[src/rtl/booth_pkg.sv]
// Shared definitions for the Booth multiplier / accumulator back end.
//   PROD_W_DEF : product width produced by mbooth4bit; the accumulator uses it
//                as its default so both blocks stay aligned.
//   state_t    : accumulator FSM state encoding.
package booth_pkg;

  localparam int PROD_W_DEF = 8;

  typedef enum logic [1:0] {
    IDLE  = 2'd0,
    ACCUM = 2'd1,
    DONE  = 2'd2
  } state_t;

endpackage

[src/rtl/booth_mac_acc_if.sv]
// Bus bundle between the operand stage / consumer and booth_mac_acc.
//   start, len           : job request and length (sampled only in IDLE)
//   in_valid/in_ready    : product stream, prod carries the signed product
//   out_valid/out_ready  : result stream, acc_out/overflow carry the result
//   busy                 : block is not in IDLE
// Handshake rule for both streams: a transfer happens on a rising clock edge
// where valid and ready are both high. Once valid is raised, the payload
// must stay stable until that transfer. Ready never depends combinationally
// on valid.
// master: drives requests, products and out_ready.
// slave : the accumulator.
interface booth_mac_acc_if #(
  parameter int PROD_W = booth_pkg::PROD_W_DEF,
  parameter int ACC_W  = 16,
  parameter int CNT_W  = 5
);

  logic              start;
  logic [CNT_W-1:0]  len;
  logic              in_valid;
  logic              in_ready;
  logic [PROD_W-1:0] prod;
  logic              out_valid;
  logic              out_ready;
  logic [ACC_W-1:0]  acc_out;
  logic              overflow;
  logic              busy;

  modport master (
    output start, len, in_valid, prod, out_ready,
    input  in_ready, out_valid, acc_out, overflow, busy
  );

  modport slave (
    input  start, len, in_valid, prod, out_ready,
    output in_ready, out_valid, acc_out, overflow, busy
  );

endinterface

[src/rtl/booth_mac_acc_add.sv]
// acc_add: combinational ACC_W-bit two's-complement adder with signed
// overflow detection.
//   a, b : addends (b is the already sign-extended product)
//   sum  : a + b modulo 2^ACC_W
//   ovf  : high when a and b share a sign and sum's sign differs
module acc_add #(
  parameter int ACC_W = 16
) (
  input  logic [ACC_W-1:0] a,
  input  logic [ACC_W-1:0] b,
  output logic [ACC_W-1:0] sum,
  output logic             ovf
);

  assign sum = a + b;
  assign ovf = (a[ACC_W-1] == b[ACC_W-1]) && (sum[ACC_W-1] != a[ACC_W-1]);

endmodule

[src/rtl/booth_mac_acc.sv]
// booth_mac_acc: sums a programmed number of signed Booth products into a
// wider accumulator and returns one result per job.
//   clk, rst_n : clock, asynchronous active-low reset
//   bus        : booth_mac_acc_if slave (job request, product stream,
//                result stream, busy). Its parameters must match the ones
//                given here.
//   state_dbg  : current FSM state, for observation only
// All outputs are flops. in_ready/out_valid/busy are registered copies of
// the state decode, updated together with the state register.
module booth_mac_acc
  import booth_pkg::*;
#(
  parameter int PROD_W = PROD_W_DEF,
  parameter int ACC_W  = 16,
  parameter int CNT_W  = 5
) (
  input  logic            clk,
  input  logic            rst_n,
  booth_mac_acc_if.slave  bus,
  output state_t          state_dbg
);

  state_t           state;
  logic [ACC_W-1:0] acc;
  logic             ovf_q;
  logic [CNT_W-1:0] cnt;
  logic [CNT_W-1:0] len_q;
  logic             in_ready_q;
  logic             out_valid_q;
  logic             busy_q;

  logic [ACC_W-1:0] prod_ext;
  logic [ACC_W-1:0] sum;
  logic             add_ovf;
  logic [CNT_W-1:0] cnt_nxt;

  // Size cast of a signed value sign-extends (works for ACC_W == PROD_W too).
  assign prod_ext = ACC_W'($signed(bus.prod));
  assign cnt_nxt  = cnt + CNT_W'(1);

  acc_add #(.ACC_W(ACC_W)) u_add (
    .a   (acc),
    .b   (prod_ext),
    .sum (sum),
    .ovf (add_ovf)
  );

  always_ff @(posedge clk or negedge rst_n) begin
    if (!rst_n) begin
      state       <= IDLE;
      acc         <= '0;
      ovf_q       <= 1'b0;
      cnt         <= '0;
      len_q       <= '0;
      in_ready_q  <= 1'b0;
      out_valid_q <= 1'b0;
      busy_q      <= 1'b0;
    end else begin
      case (state)
        IDLE: begin
          if (bus.start) begin
            len_q  <= bus.len;
            acc    <= '0;
            cnt    <= '0;
            ovf_q  <= 1'b0;
            busy_q <= 1'b1;
            if (bus.len != '0) begin
              state      <= ACCUM;
              in_ready_q <= 1'b1;
            end else begin
              // Empty job: report a zero result straight away.
              state       <= DONE;
              out_valid_q <= 1'b1;
            end
          end
        end
        ACCUM: begin
          if (bus.in_valid) begin
            acc <= sum;
            cnt <= cnt_nxt;
            if (add_ovf) ovf_q <= 1'b1;
            if (cnt_nxt == len_q) begin
              state       <= DONE;
              in_ready_q  <= 1'b0;
              out_valid_q <= 1'b1;
            end
          end
        end
        DONE: begin
          if (bus.out_ready) begin
            state       <= IDLE;
            out_valid_q <= 1'b0;
            busy_q      <= 1'b0;
          end
        end
        default: begin
          state       <= IDLE;
          in_ready_q  <= 1'b0;
          out_valid_q <= 1'b0;
          busy_q      <= 1'b0;
        end
      endcase
    end
  end

  assign bus.in_ready  = in_ready_q;
  assign bus.out_valid = out_valid_q;
  assign bus.acc_out   = acc;
  assign bus.overflow  = ovf_q;
  assign bus.busy      = busy_q;
  assign state_dbg     = state;

endmodule

[src/flat_wrapper.sv]
// flat-port wrapper written by rule: the top's interface ports become plain ports
module booth_mac_acc_flat import booth_pkg::*;
#(
  parameter int PROD_W = PROD_W_DEF,
  parameter int ACC_W  = 16,
  parameter int CNT_W  = 5
)
  (clk, rst_n, state_dbg, bus_start, bus_len, bus_in_valid, bus_prod, bus_out_ready, bus_in_ready, bus_out_valid, bus_acc_out, bus_overflow, bus_busy);
  booth_mac_acc_if #(.PROD_W(PROD_W), .ACC_W(ACC_W), .CNT_W(CNT_W)) bus_i ();
  input  logic clk;
  input  logic rst_n;
  output state_t state_dbg;
  input wire logic [$bits(bus_i.start)-1:0] bus_start;
  input wire logic [$bits(bus_i.len)-1:0] bus_len;
  input wire logic [$bits(bus_i.in_valid)-1:0] bus_in_valid;
  input wire logic [$bits(bus_i.prod)-1:0] bus_prod;
  input wire logic [$bits(bus_i.out_ready)-1:0] bus_out_ready;
  output wire logic [$bits(bus_i.in_ready)-1:0] bus_in_ready;
  output wire logic [$bits(bus_i.out_valid)-1:0] bus_out_valid;
  output wire logic [$bits(bus_i.acc_out)-1:0] bus_acc_out;
  output wire logic [$bits(bus_i.overflow)-1:0] bus_overflow;
  output wire logic [$bits(bus_i.busy)-1:0] bus_busy;
  assign bus_i.start = bus_start;
  assign bus_i.len = bus_len;
  assign bus_i.in_valid = bus_in_valid;
  assign bus_i.prod = bus_prod;
  assign bus_i.out_ready = bus_out_ready;
  assign bus_in_ready = bus_i.in_ready;
  assign bus_out_valid = bus_i.out_valid;
  assign bus_acc_out = bus_i.acc_out;
  assign bus_overflow = bus_i.overflow;
  assign bus_busy = bus_i.busy;
  booth_mac_acc #(.PROD_W(PROD_W), .ACC_W(ACC_W), .CNT_W(CNT_W)) u_core (.clk(clk), .rst_n(rst_n), .bus(bus_i), .state_dbg(state_dbg));
endmodule
[config.mk]
export PLATFORM = asap7
export DESIGN_NAME = booth_mac_acc_flat
export DESIGN_NICKNAME = d
export VERILOG_FILES = /design/src/rtl/booth_pkg.sv /design/src/rtl/booth_mac_acc_if.sv /design/src/rtl/booth_mac_acc_add.sv /design/src/rtl/booth_mac_acc.sv /design/src/flat_wrapper.sv
export SDC_FILE = /design/constraint.sdc
export NUM_CORES = 1
export LEC_CHECK = 0
export ABC_CLOCK_PERIOD_IN_PS = 220
export BUFFER_PORTS_ARGS = -buffer_cell BUFx2_ASAP7_75t_R
export CELL_PAD_IN_SITES_DETAIL_PLACEMENT = 1
export CELL_PAD_IN_SITES_GLOBAL_PLACEMENT = 1
export CORE_MARGIN = 1.2
export CORE_UTILIZATION = 25
export CORNER = BC
export CTS_CLUSTER_SIZE = 14
export DETAILED_ROUTE_END_ITERATION = 10
export MAX_ROUTING_LAYER = M5
export PLACE_DENSITY_LB_ADDON = 0.1
export SYNTH_ARGS = -nofsm -noshare
export SYNTH_HDL_FRONTEND = slang
export SYNTH_SLANG_ARGS = --single-unit
[constraint.sdc]
# times in ps, capacitances in fF
create_clock -name clk -period 220 [get_ports clk]
set_input_delay 22 -clock clk [delete_from_list [all_inputs] [get_ports clk]]
set_output_delay 22 -clock clk [all_outputs]
set_load 1 [all_outputs]
# Word level (Yosys, flattened, before mapping)
# Cells that the tools add are included.
# op_classes
n_eq_ne	12
bitwise	2
muxes	29
reduce_logical	11
addsub	2
# op_table
cell	count
$mux 16	2
$pmux 16 s2	1
$add 16x16->16	1
$mux 1	13
$mux 2	5
$mux 5	2
$pmux 5 s2	1
$reduce_and 5->1	2
$pmux 1 s3	3
$ne 2x2->1 const B	4
$reduce_and 4->1	2
$ne 2x1->1 const B	3
$pmux 2 s3	1
$reduce_and 3->1	2
$add 5x1->5 const B	1
$eq 5x5->1	1
$reduce_bool 5->1	1
$eq 2x1->1 const B	1
$eq 2x2->1 const B	1
$logic_not 2->1	1
$not 1->1	2
$pmux 1 s2	1
$reduce_and 2->1	1
$reduce_bool 2->1	1
other kinds (3)	3
# word_totals
inputBits	18
wordCells	64
out_inout_bits	22
regBits	32

# Longest topological paths before layout
# Gate-level depths: netlist of the first run.
# logic_depth
word_depth	6
depth_mapped	9
ltp_nobuf	9

# By module
# Synthesis of the first run repeated with hierarchy kept, for this count alone.
# hier_totals
cells_unflattened	254
area_unflattened_um2	35.473
# by_module_without_submodules
module	cells_each	area_per_inst_um2	n_inst
booth_mac_acc	154	22.964	1
acc_add	100	12.510	1

# Worst setup path after synthesis of the first run
# Ideal clock, no wire load.
# synth_path
path_kind	register -> register
startpoint	register u_core.acc[0] (netlist: u_core.bus.acc_out[0])
endpoint	register u_core.acc[8] (netlist: u_core.bus.acc_out[8])
slack_ps	-17.1
path_buffers	0
stages_incl_launch_ff	10
arrival_ps	222.1
cell_sequence	DFFASRHQNx1 -> INVx1 -> AND2x2 -> FAx1 -> MAJx2 -> AOI211x1 -> OA21x2 -> OR5x1 -> OA211x2 -> OAI21x1
# synth_between
elab_chain_cells	3
# synth_rtl
element	line	text
start: declaration	booth_mac_acc.sv:24	logic [ACC_W-1:0] acc;
start signal: assignment	booth_mac_acc.sv:79	acc <= sum;
$add 16x16->16	booth_mac_acc_add.sv:15	assign sum = a + b;
$mux 16	booth_mac_acc.sv:78	if (bus.in_valid) begin
$pmux 16 s2	booth_mac_acc.sv:59	case (state)
# No other way between the ends. The select of a mux whose other input is x is not followed.
# A chain may end at the register's enable or synchronous reset.

# Final worst setup path of the first run
# layout_path
startpoint	register u_core.acc[0] (netlist: u_core.bus.acc_out[0])
endpoint	register u_core.acc[10] (netlist: u_core.bus.acc_out[10])
# The elaborated chain is that of the path after synthesis.

==> impl_metrics.tcl, run 1 <==
set metrics [dict create \
    finalSetupViolCount 8 \
    ys_seq_area_frac 0.324 \
    wl_per_cell_um 1.94 \
    combPwrFrac 0.668 \
    mostFrequentLayoutCell "BUFx3" \
    cp_data_required_time_ps 250 \
    clock_sinks 32 \
    p_leak_nw 27.8 \
    hold_slack_ps 2.15 \
    pwr-share-clk 0.099 \
    use_m3 0.114 \
    place_hpwl_um 727 \
    grt.overflow.total 0 \
    clock_skew_ps 2.89 \
    num_rows 44 \
    hold_path.class "input pin to flip-flop" \
    ant_nets 0 \
    core_um2 144 \
    cap_violations 0 \
    insertion_delay_ps 42 \
    cts_max_path_buffers 2 \
    die_h_um 14.6 \
    routed_wirelength_um 947 \
    path_class "flip-flop to flip-flop" \
    synth_cell_types 41 \
    cts_max_level 2 \
    netSwitchingPower_mw 0.703 \
    violations "negative setup slack" \
    synth_flop_cell "DFFASRHQNx1" \
    crit_path_max_fanout 4 \
    place_area_um2 47.0 \
    cts_tree "built" \
    first_global_vias 2954 \
    drtIter0Drc 53 \
    die-area_um2 214 \
    hold_viol 0 \
    grt_usage 0.0727 \
    clk_pin_slew_worst_paths_ps 16 \
    grtUsagem4 0.0146 \
    syn_to_final_growth_pct 31.0 \
    seq_power_share 0.233 \
    synthAdderAreaFrac 0.0195 \
    pin_count 40 \
    design_area_um2 49.1 \
    syn_inst 283 \
    first_pass_iters 3 \
    vias 3068 \
    synth_compound_area_frac 0.268 \
    ir_drop_mv 5.04 \
    status "finished, violations left" \
    multiInputGateArea_um2 22.6 \
    cp.arrival_ps 258 \
    ys_ff_latch 32 \
    grt_max_degree 33 \
    p_int_mw 1.06 \
    ys_warn_count 1 \
    num_antenna_cells 0 \
    r2r_slack_ps -9 \
    period_share 1.04 \
    synth-xor-area-share 0.0856 \
    async_flop_share 1.00 \
    fin_nets 420 \
    m2_usage 0.125 \
    cts_root_buf "BUFx4" \
    placedCellCount 468 \
    syn_area_um2 37.5 \
    start_util 0.260 \
    total_power_mw 1.76 \
    timing.slew.headroom 0.635 \
    grt_pass1_wl_mm 1.51 \
    max_freq_mhz 4370 \
    power.density_nw_per_um2 35900 \
    gp_congestion 0.586 \
    die_w_um 14.6 \
    worstMarginPinSlew_ps 117 \
    numCtsBuffers 5 \
    setup_slack_ps -8.68 \
    avgSynthCellArea_um2 0.132 \
    synth_comb_area_leader "compound AO/OA/AOI/OAI gates" \
    finalMaxSlewViolations 0 \
    endpoint_kind "flip-flop" \
    fin_crit_ps 229 \
    critPathLaunchType "flip-flop" \
    grt-busiest-layer "M2" \
    rsz0062_at_grt "yes" \
    fin_cells 489 \
    drt-vias-per-instance 6.27 \
    port_buffers 39 \
    final_cell_mix "BUFx3 (49), BUFx2 (45), DFFASRHQNx1 (32), TIEHIx1 (32), INVx1 (29)" \
    regArea_um2 12.1 \
    swShare 0.399 \
    drive_above_1_share 0.459 \
    nFillCells 874 \
    synthSimpleGateAreaFrac 0.223 \
    drc 0 \
]
-- power groups by stage --
stage                     clock network (mW)  registers, mW  logic, mW
after floorplan                            0          0.410      0.877
after global placement                     0          0.418       1.15
after detailed placement                   0          0.417       1.16
after CTS                              0.180          0.412       1.18
after global routing                   0.186          0.418       1.24
final                                  0.174          0.411       1.18
-- final timing paths --
check,start,cells after the start,endpoint
max in group asynchronous,rst_n,2,u_core.len_q[0]$_DFFE_PN0P_
min reg2reg,u_core.bus.overflow$_DFFE_PN0P_,1,u_core.bus.overflow$_DFFE_PN0P_
max reg2reg,u_core.bus.acc_out[0]$_DFFE_PN0P_,9,u_core.bus.acc_out[10]$_DFFE_PN0P_
min in group asynchronous,rst_n,2,u_core.bus.acc_out[12]$_DFFE_PN0P_
max,u_core.bus.acc_out[0]$_DFFE_PN0P_,9,u_core.bus.acc_out[10]$_DFFE_PN0P_
min,bus_in_valid,2,u_core.bus.acc_out[9]$_DFFE_PN0P_
-- cell families (layout without fill, tap and decap cells) --
kind of cell	after synthesis	in the layout
compound gates	85	85
xor+xnor	20	20
fa+ha+maj	5	5
buf+inv	51	138
flops	32	32
other cells	1	32
simple gates	89	89
-- stage by stage --
step / setup TNS (ps) / utilization / setup slack (ps)
4_1_cts: -76.8 / 0.337 / -14.3
3_3_place_gp: -85.1 / 0.326 / -16.6
3_5_place_dp: -103 / 0.326 / -19.4
5_1_grt: -114 / 0.340 / -17.4
6_report: -45.9 / 0.340 / -8.68
2_1_floorplan: -78.2 / - / -14.0
-- worst max-delay path, cell delays in order, from the launching register on --
cell and delay (ps):
DFFASRHQNx1 46, INVx2 10, AND2x4 15, FAx1 16
MAJx2 26, AOI211x1 21, OA21x2 27, OR3x1 18
AO31x2 16, OA31x2 20
-- registers in the layout, summed over array words and instances (netlist names) --
signal,cells
u_core.cnt,5
u_core.state_dbg,2
u_core.bus.out_valid,1
u_core.len_q,5
u_core.bus.acc_out,16
u_core.bus.in_ready,1
u_core.bus.busy,1
u_core.bus.overflow,1
-- timing repair --
| action | in CTS | in global routing |
|---|---|---|
| endpoints found under the hold margin | 6 | 0 |
| cloned | 0 | 0 |
| endpoints found under the setup margin | 10 | 11 |
| hold buffers | 6 | 0 |
| pin swaps | 18 | 11 |
| setup buffers | 4 | 4 |
| gates resized for setup | 2 | 1 |
-- cell type report --
cell class / count / share of cell area
Multi-Input combinational cell: 199 / 0.460
Clock buffer: 7 / 0.0175
Sequential cell: 32 / 0.247
Tie cell: 32 / 0.0285
Inverter: 35 / 0.0342
Timing Repair Buffer: 96 / 0.160
Tap cell: 88 / 0.0523
-- synthesized netlist by cell type (all sizes together), types with 5 or more instances --
library cell | count | area share
AO21 | 27 | 0.063
DFFASRHQN | 32 | 0.32
AND2 | 14 | 0.033
OAI21 | 12 | 0.037
NOR2 | 14 | 0.033
XNOR2 | 17 | 0.073
INV | 35 | 0.044
BUF | 16 | 0.035
OR4 | 5 | 0.014
AO32 | 6 | 0.019
OR3 | 9 | 0.021
AND3 | 14 | 0.033
NAND2 | 16 | 0.037
OA21 | 12 | 0.033
OR5 | 5 | 0.016
OA211 | 9 | 0.028
-- per-layer routing --
layer / part of all wire / wire, um
M2: 0.43 / 403
M3: 0.50 / 474
M4: 0.040 / 38
M5: 0.032 / 30
M6: 0 / 0
M7: 0 / 0
Note: power is estimated with default switching activity, not from simulation.
==> run 2, diff against run 1 <==
CORE_ASPECT_RATIO = 0.6   (was not set)
==> impl_metrics.tcl, run 2 (synthesis results as in run 1) <==
set metrics [dict create \
    status "finished, violations left" \
    violations "negative setup slack" \
    p_leak_nw 28.1 \
    endpoint_kind "flip-flop" \
    cp_data_required_time_ps 258 \
    first_global_vias 2921 \
    cpMostUsedCell "OA211x2" \
    ir_drop_mv 6.56 \
    vias 3093 \
    crit_path_max_fanout 7 \
    clock_skew_ps 2.74 \
    hold_slack_ps 2.09 \
    num_antenna_cells 0 \
    finalSetupViolCount 8 \
    first_pass_iters 3 \
    fin_cells 476 \
    critical_path.n_buffers_inverters 2 \
    routed_wirelength_um 989 \
    drc 0 \
    die_w_um 18.2 \
    gp_congestion 0.563 \
    clock_sinks 32 \
    syn_to_final_growth_pct 31.0 \
    cap_violations 0 \
    worstMarginPinSlew_ps 127 \
    path_cells "BUFx6f -> INVx6 -> OA211x2 -> OR4x1 -> OA211x2 -> OA21x2 -> OA211x2 -> AO221x2" \
    place_area_um2 46.9 \
    critPathLaunchType "flip-flop" \
    num_rows 34 \
    hold_path.class "input pin to flip-flop" \
    insertion_delay_ps 42 \
    period_share 1.05 \
    hold_viol 0 \
    fin_crit_ps 232 \
    die_h_um 11.9 \
    mostFrequentLayoutCell "BUFx3" \
    design_area_um2 49.1 \
    finalMaxSlewViolations 0 \
    fin_nets 426 \
    path_class "flip-flop to flip-flop" \
    die-area_um2 216 \
    wl_per_cell_um 2.08 \
    drive_above_1_share 0.466 \
    power.density_nw_per_um2 37200 \
    port_buffers 39 \
    cts_max_level 2 \
    largest_register_ffs 16 \
    cts_max_path_buffers 2 \
    crit_family "compound AO/OA/AOI/OAI gates" \
    pin_count 40 \
    rsz0062_at_grt "yes" \
    ant_nets 0 \
    fin_setup_tns_ps -48.8 \
    grt_usage 0.0740 \
    cp.arrival_ps 270 \
    cp_slowest_stage_delay_ps 44 \
    clk_pin_slew_worst_paths_ps 17 \
    final_cell_mix "BUFx3 (55), BUFx2 (45), DFFASRHQNx1 (32), TIEHIx1 (32), INVx1 (29)" \
    grt_max_degree 33 \
    grt_pass1_wl_mm 1.53 \
    core_um2 144 \
    total_power_mw 1.83 \
    setup_slack_ps -11.9 \
    crit_slowest_cell "DFFASRHQNx1" \
    drtIter0Drc 69 \
    numCtsBuffers 5 \
    start_util 0.260 \
    max_freq_mhz 4310 \
    grt.overflow.total 0 \
    cts_tree "built" \
    r2r_slack_ps -12 \
    cts_root_buf "BUFx4" \
    placedCellCount 453 \
    drt-vias-per-instance 6.50 \
    place_hpwl_um 759 \
    timing.slew.headroom 0.604 \
]
## run 2: cell types whose count changed in the layout (fill, tap and decap cells not counted), sizes merged
cell / before / now
BUF: 103 / 109
INV: 35 / 36
## run 2: power by group
| group | switching (mW) | internal (mW) |
|---|---|---|
| Combinational | 0.555 | 0.675 |
| Sequential | 0.0820 | 0.327 |
| Clock | 0.0886 | 0.0975 |
## run 2: path summary, 6_finish.rpt
| check | start | endpoint | depth (start not counted) |
|---|---|---|---|
| min in group asynchronous | rst_n | u_core.bus.acc_out[5]$_DFFE_PN0P_ | 2 |
| min reg2reg | u_core.bus.overflow$_DFFE_PN0P_ | u_core.bus.overflow$_DFFE_PN0P_ | 1 |
| max reg2reg | u_core.bus.acc_out[3]$_DFFE_PN0P_ | u_core.bus.acc_out[11]$_DFFE_PN0P_ | 8 |
| max | u_core.bus.acc_out[3]$_DFFE_PN0P_ | u_core.bus.acc_out[11]$_DFFE_PN0P_ | 8 |
| min | bus_in_valid | u_core.bus.acc_out[9]$_DFFE_PN0P_ | 2 |
| max in group asynchronous | rst_n | u_core.bus.overflow$_DFFE_PN0P_ | 2 |
## run 2: worst register-to-register path: stages, from the launching register on
cell and delay, ps:
DFFASRHQNx1 44, BUFx6f 17, INVx6 5, OA211x2 27, OR4x1 31, OA211x2 34, OA21x2 25, OA211x2 22
AO221x2 25
## run 2: layout make-up
type / count / area, um2
clock buffer: 7 / 0.860
clock inverter: 1 / 0.0729
fill: 874 / 95.2
inverter: 35 / 1.68
multi-input combinational: 199 / 22.6
sequential: 32 / 12.1
tap: 68 / 1.98
tie: 32 / 1.40
timing repair buffer: 102 / 8.38
## run 2: through the flow
stage | setup slack [ps] | utilization
6_report | -11.9 | 0.340
5_1_grt | -17.6 | 0.340
4_1_cts | -13.9 | 0.339
3_5_place_dp | -20.6 | 0.325
3_3_place_gp | -18.3 | 0.325
2_1_floorplan | -14.0 | -
## run 2: timing repair
item / in CTS / in global routing
endpoints found under the hold margin: 6 / 0
hold buffers: 6 / 0
endpoints found under the setup margin: 9 / 10
setup buffers: 7 / 2
pin swaps: 19 / 10
gates resized for setup: 1 / 0
## run 2: routing by layer
layer	up-vias	GRT usage	wire, um	part of all wire
M3	103	0.0895	374	0.38
M4	27	0.0208	62	0.063
M5	0	0.0115	25	0.025
M6	0	-	0	0
M1	1207	-	-	-
M7	-	-	0	0
M2	1756	0.158	527	0.53
==> run 3, diff against run 2 <==
CTS_CLUSTER_DIAMETER = 30   (was not set)
RECOVER_POWER = 100   (was not set)
==> impl_metrics.tcl, run 3 (synthesis results as in run 1) <==
set metrics [dict create \
    first_pass_iters 3 \
    ir_drop_mv 6.55 \
    p_leak_nw 27.7 \
    violations "negative setup slack" \
    insertion_delay_ps 42 \
    routed_wirelength_um 987 \
    start_util 0.260 \
    path_cells "BUFx6f -> INVx6 -> OA211x2 -> OR4x1 -> OA211x2 -> OA21x2 -> OA211x2 -> AO221x2" \
    cp_data_required_time_ps 258 \
    largest_register_ffs 16 \
    pin_count 40 \
    period_share 1.06 \
    final_core_util 0.339 \
    finalMaxSlewViolations 0 \
    status "finished, violations left" \
    first_global_vias 2921 \
    hold_path.class "input pin to flip-flop" \
    mostFrequentLayoutCell "BUFx2" \
    endpoint_kind "flip-flop" \
    worstMarginPinSlew_ps 126 \
    place_hpwl_um 759 \
    die_w_um 18.2 \
    clk_pin_slew_worst_paths_ps 17 \
    cap_violations 0 \
    wl_per_cell_um 2.07 \
    fin_cells 476 \
    drc 0 \
    die-area_um2 216 \
    cts_max_path_buffers 2 \
    cts_tree "built" \
    route.m3.wl_um 371 \
    routedLengthm2_um 533 \
    power.density_nw_per_um2 37000 \
    max_freq_mhz 4310 \
    cts_max_level 2 \
    clock_skew_ps 2.93 \
    cpMostUsedCell "OA211x2" \
    crit_slowest_cell "DFFASRHQNx1" \
    cp_slowest_stage_delay_ps 44 \
    cts_root_buf "BUFx4" \
    fin_crit_ps 232 \
    rsz0062_at_grt "yes" \
    finalSetupViolCount 8 \
    die_h_um 11.9 \
    grt_max_degree 33 \
    core_um2 144 \
    placedCellCount 453 \
    syn_to_final_growth_pct 30.5 \
    highest_layer "M5" \
    drtIter0Drc 69 \
    drive_above_1_share 0.463 \
    m4_wirelength_um 57 \
    path_class "flip-flop to flip-flop" \
    critPathLaunchType "flip-flop" \
    num_antenna_cells 0 \
    fin_nets 426 \
    port_buffers 39 \
    final_cell_mix "BUFx2 (57), BUFx3 (43), DFFASRHQNx1 (32), TIEHIx1 (32), INVx1 (30)" \
    cp.arrival_ps 271 \
    ant_nets 0 \
    total_power_mw 1.81 \
    grt.overflow.total 0 \
    vias 3082 \
    grt_usage 0.0740 \
    grt_pass1_wl_mm 1.53 \
    hold_viol 0 \
    timing.slew.headroom 0.605 \
    num_rows 34 \
    post-place-ws_ps -20.6 \
    numCtsBuffers 5 \
    clock_sinks 32 \
    setup_slack_ps -12.2 \
    crit_path_max_fanout 7 \
    drt-vias-per-instance 6.47 \
    gp_congestion 0.563 \
]
[run 3: timing repair]
action / in CTS / in global routing
setup buffers: 7 / 2
resized for setup: 1 / 0
setup endpoints to repair: 9 / 10
pin swaps: 19 / 10
endpoints found under the hold margin: 6 / 0
hold buffers: 6 / 0
[run 3: worst max-delay path, delay by kind of cell, from the launching register on]
kind	cells	cell delay (ps)
compound gates	5	129
flops	1	44
simple gates	1	31
buf+inv	2	21
[run 3: final timing paths]
kind | slack [ps] | start | to | cells after the start
min reg2reg | 39 | u_core.bus.overflow$_DFFE_PN0P_ | u_core.bus.overflow$_DFFE_PN0P_ | 1
max reg2reg | -12 | u_core.bus.acc_out[3]$_DFFE_PN0P_ | u_core.bus.acc_out[11]$_DFFE_PN0P_ | 8
max in group asynchronous | 183 | rst_n | u_core.bus.overflow$_DFFE_PN0P_ | 2
max | -12 | u_core.bus.acc_out[3]$_DFFE_PN0P_ | u_core.bus.acc_out[11]$_DFFE_PN0P_ | 8
min in group asynchronous | 8 | rst_n | u_core.bus.acc_out[5]$_DFFE_PN0P_ | 2
min | 2 | bus_in_valid | u_core.bus.acc_out[9]$_DFFE_PN0P_ | 2
[run 3: area by class of cell]
type	instances	area, um2
tie cells	32	1.40
repair buffers	102	8.21
clock buffers	7	0.860
flip-flops and latches	32	12.1
multi-input cells	199	22.6
inverters	35	1.66
clock inverters	1	0.0729
well taps	68	1.98
fillers	875	95.4
[run 3: power by group]
group          total (mW)  internal [mW]  switching (mW)
registers           0.408          0.327          0.0810
logic                1.22          0.661           0.554
clock network       0.186         0.0975          0.0883
total                1.81           1.09           0.724
[run 3: stage by stage]
| stage | hold WS (ps) | TNS, ps | cell area (um2) |
|---|---|---|---|
| finish | 2.07 | -53.8 | 48.9 |
| global route | 1.28 | -110 | 48.9 |
| CTS | 1.39 | -64.9 | 48.9 |
| detailed placement | 38.4 | -102 | 46.9 |
| global placement | 38.4 | -97.9 | 46.9 |
| floorplan | 5.10 | -78.2 | 39.1 |
[run 3: routing by layer]
layer  up-vias  global-route usage
M6           0                   -
M2        1758               0.158
M3          90              0.0895
M1        1207                   -
M7           -                   -
M5           0              0.0115
M4          27              0.0208
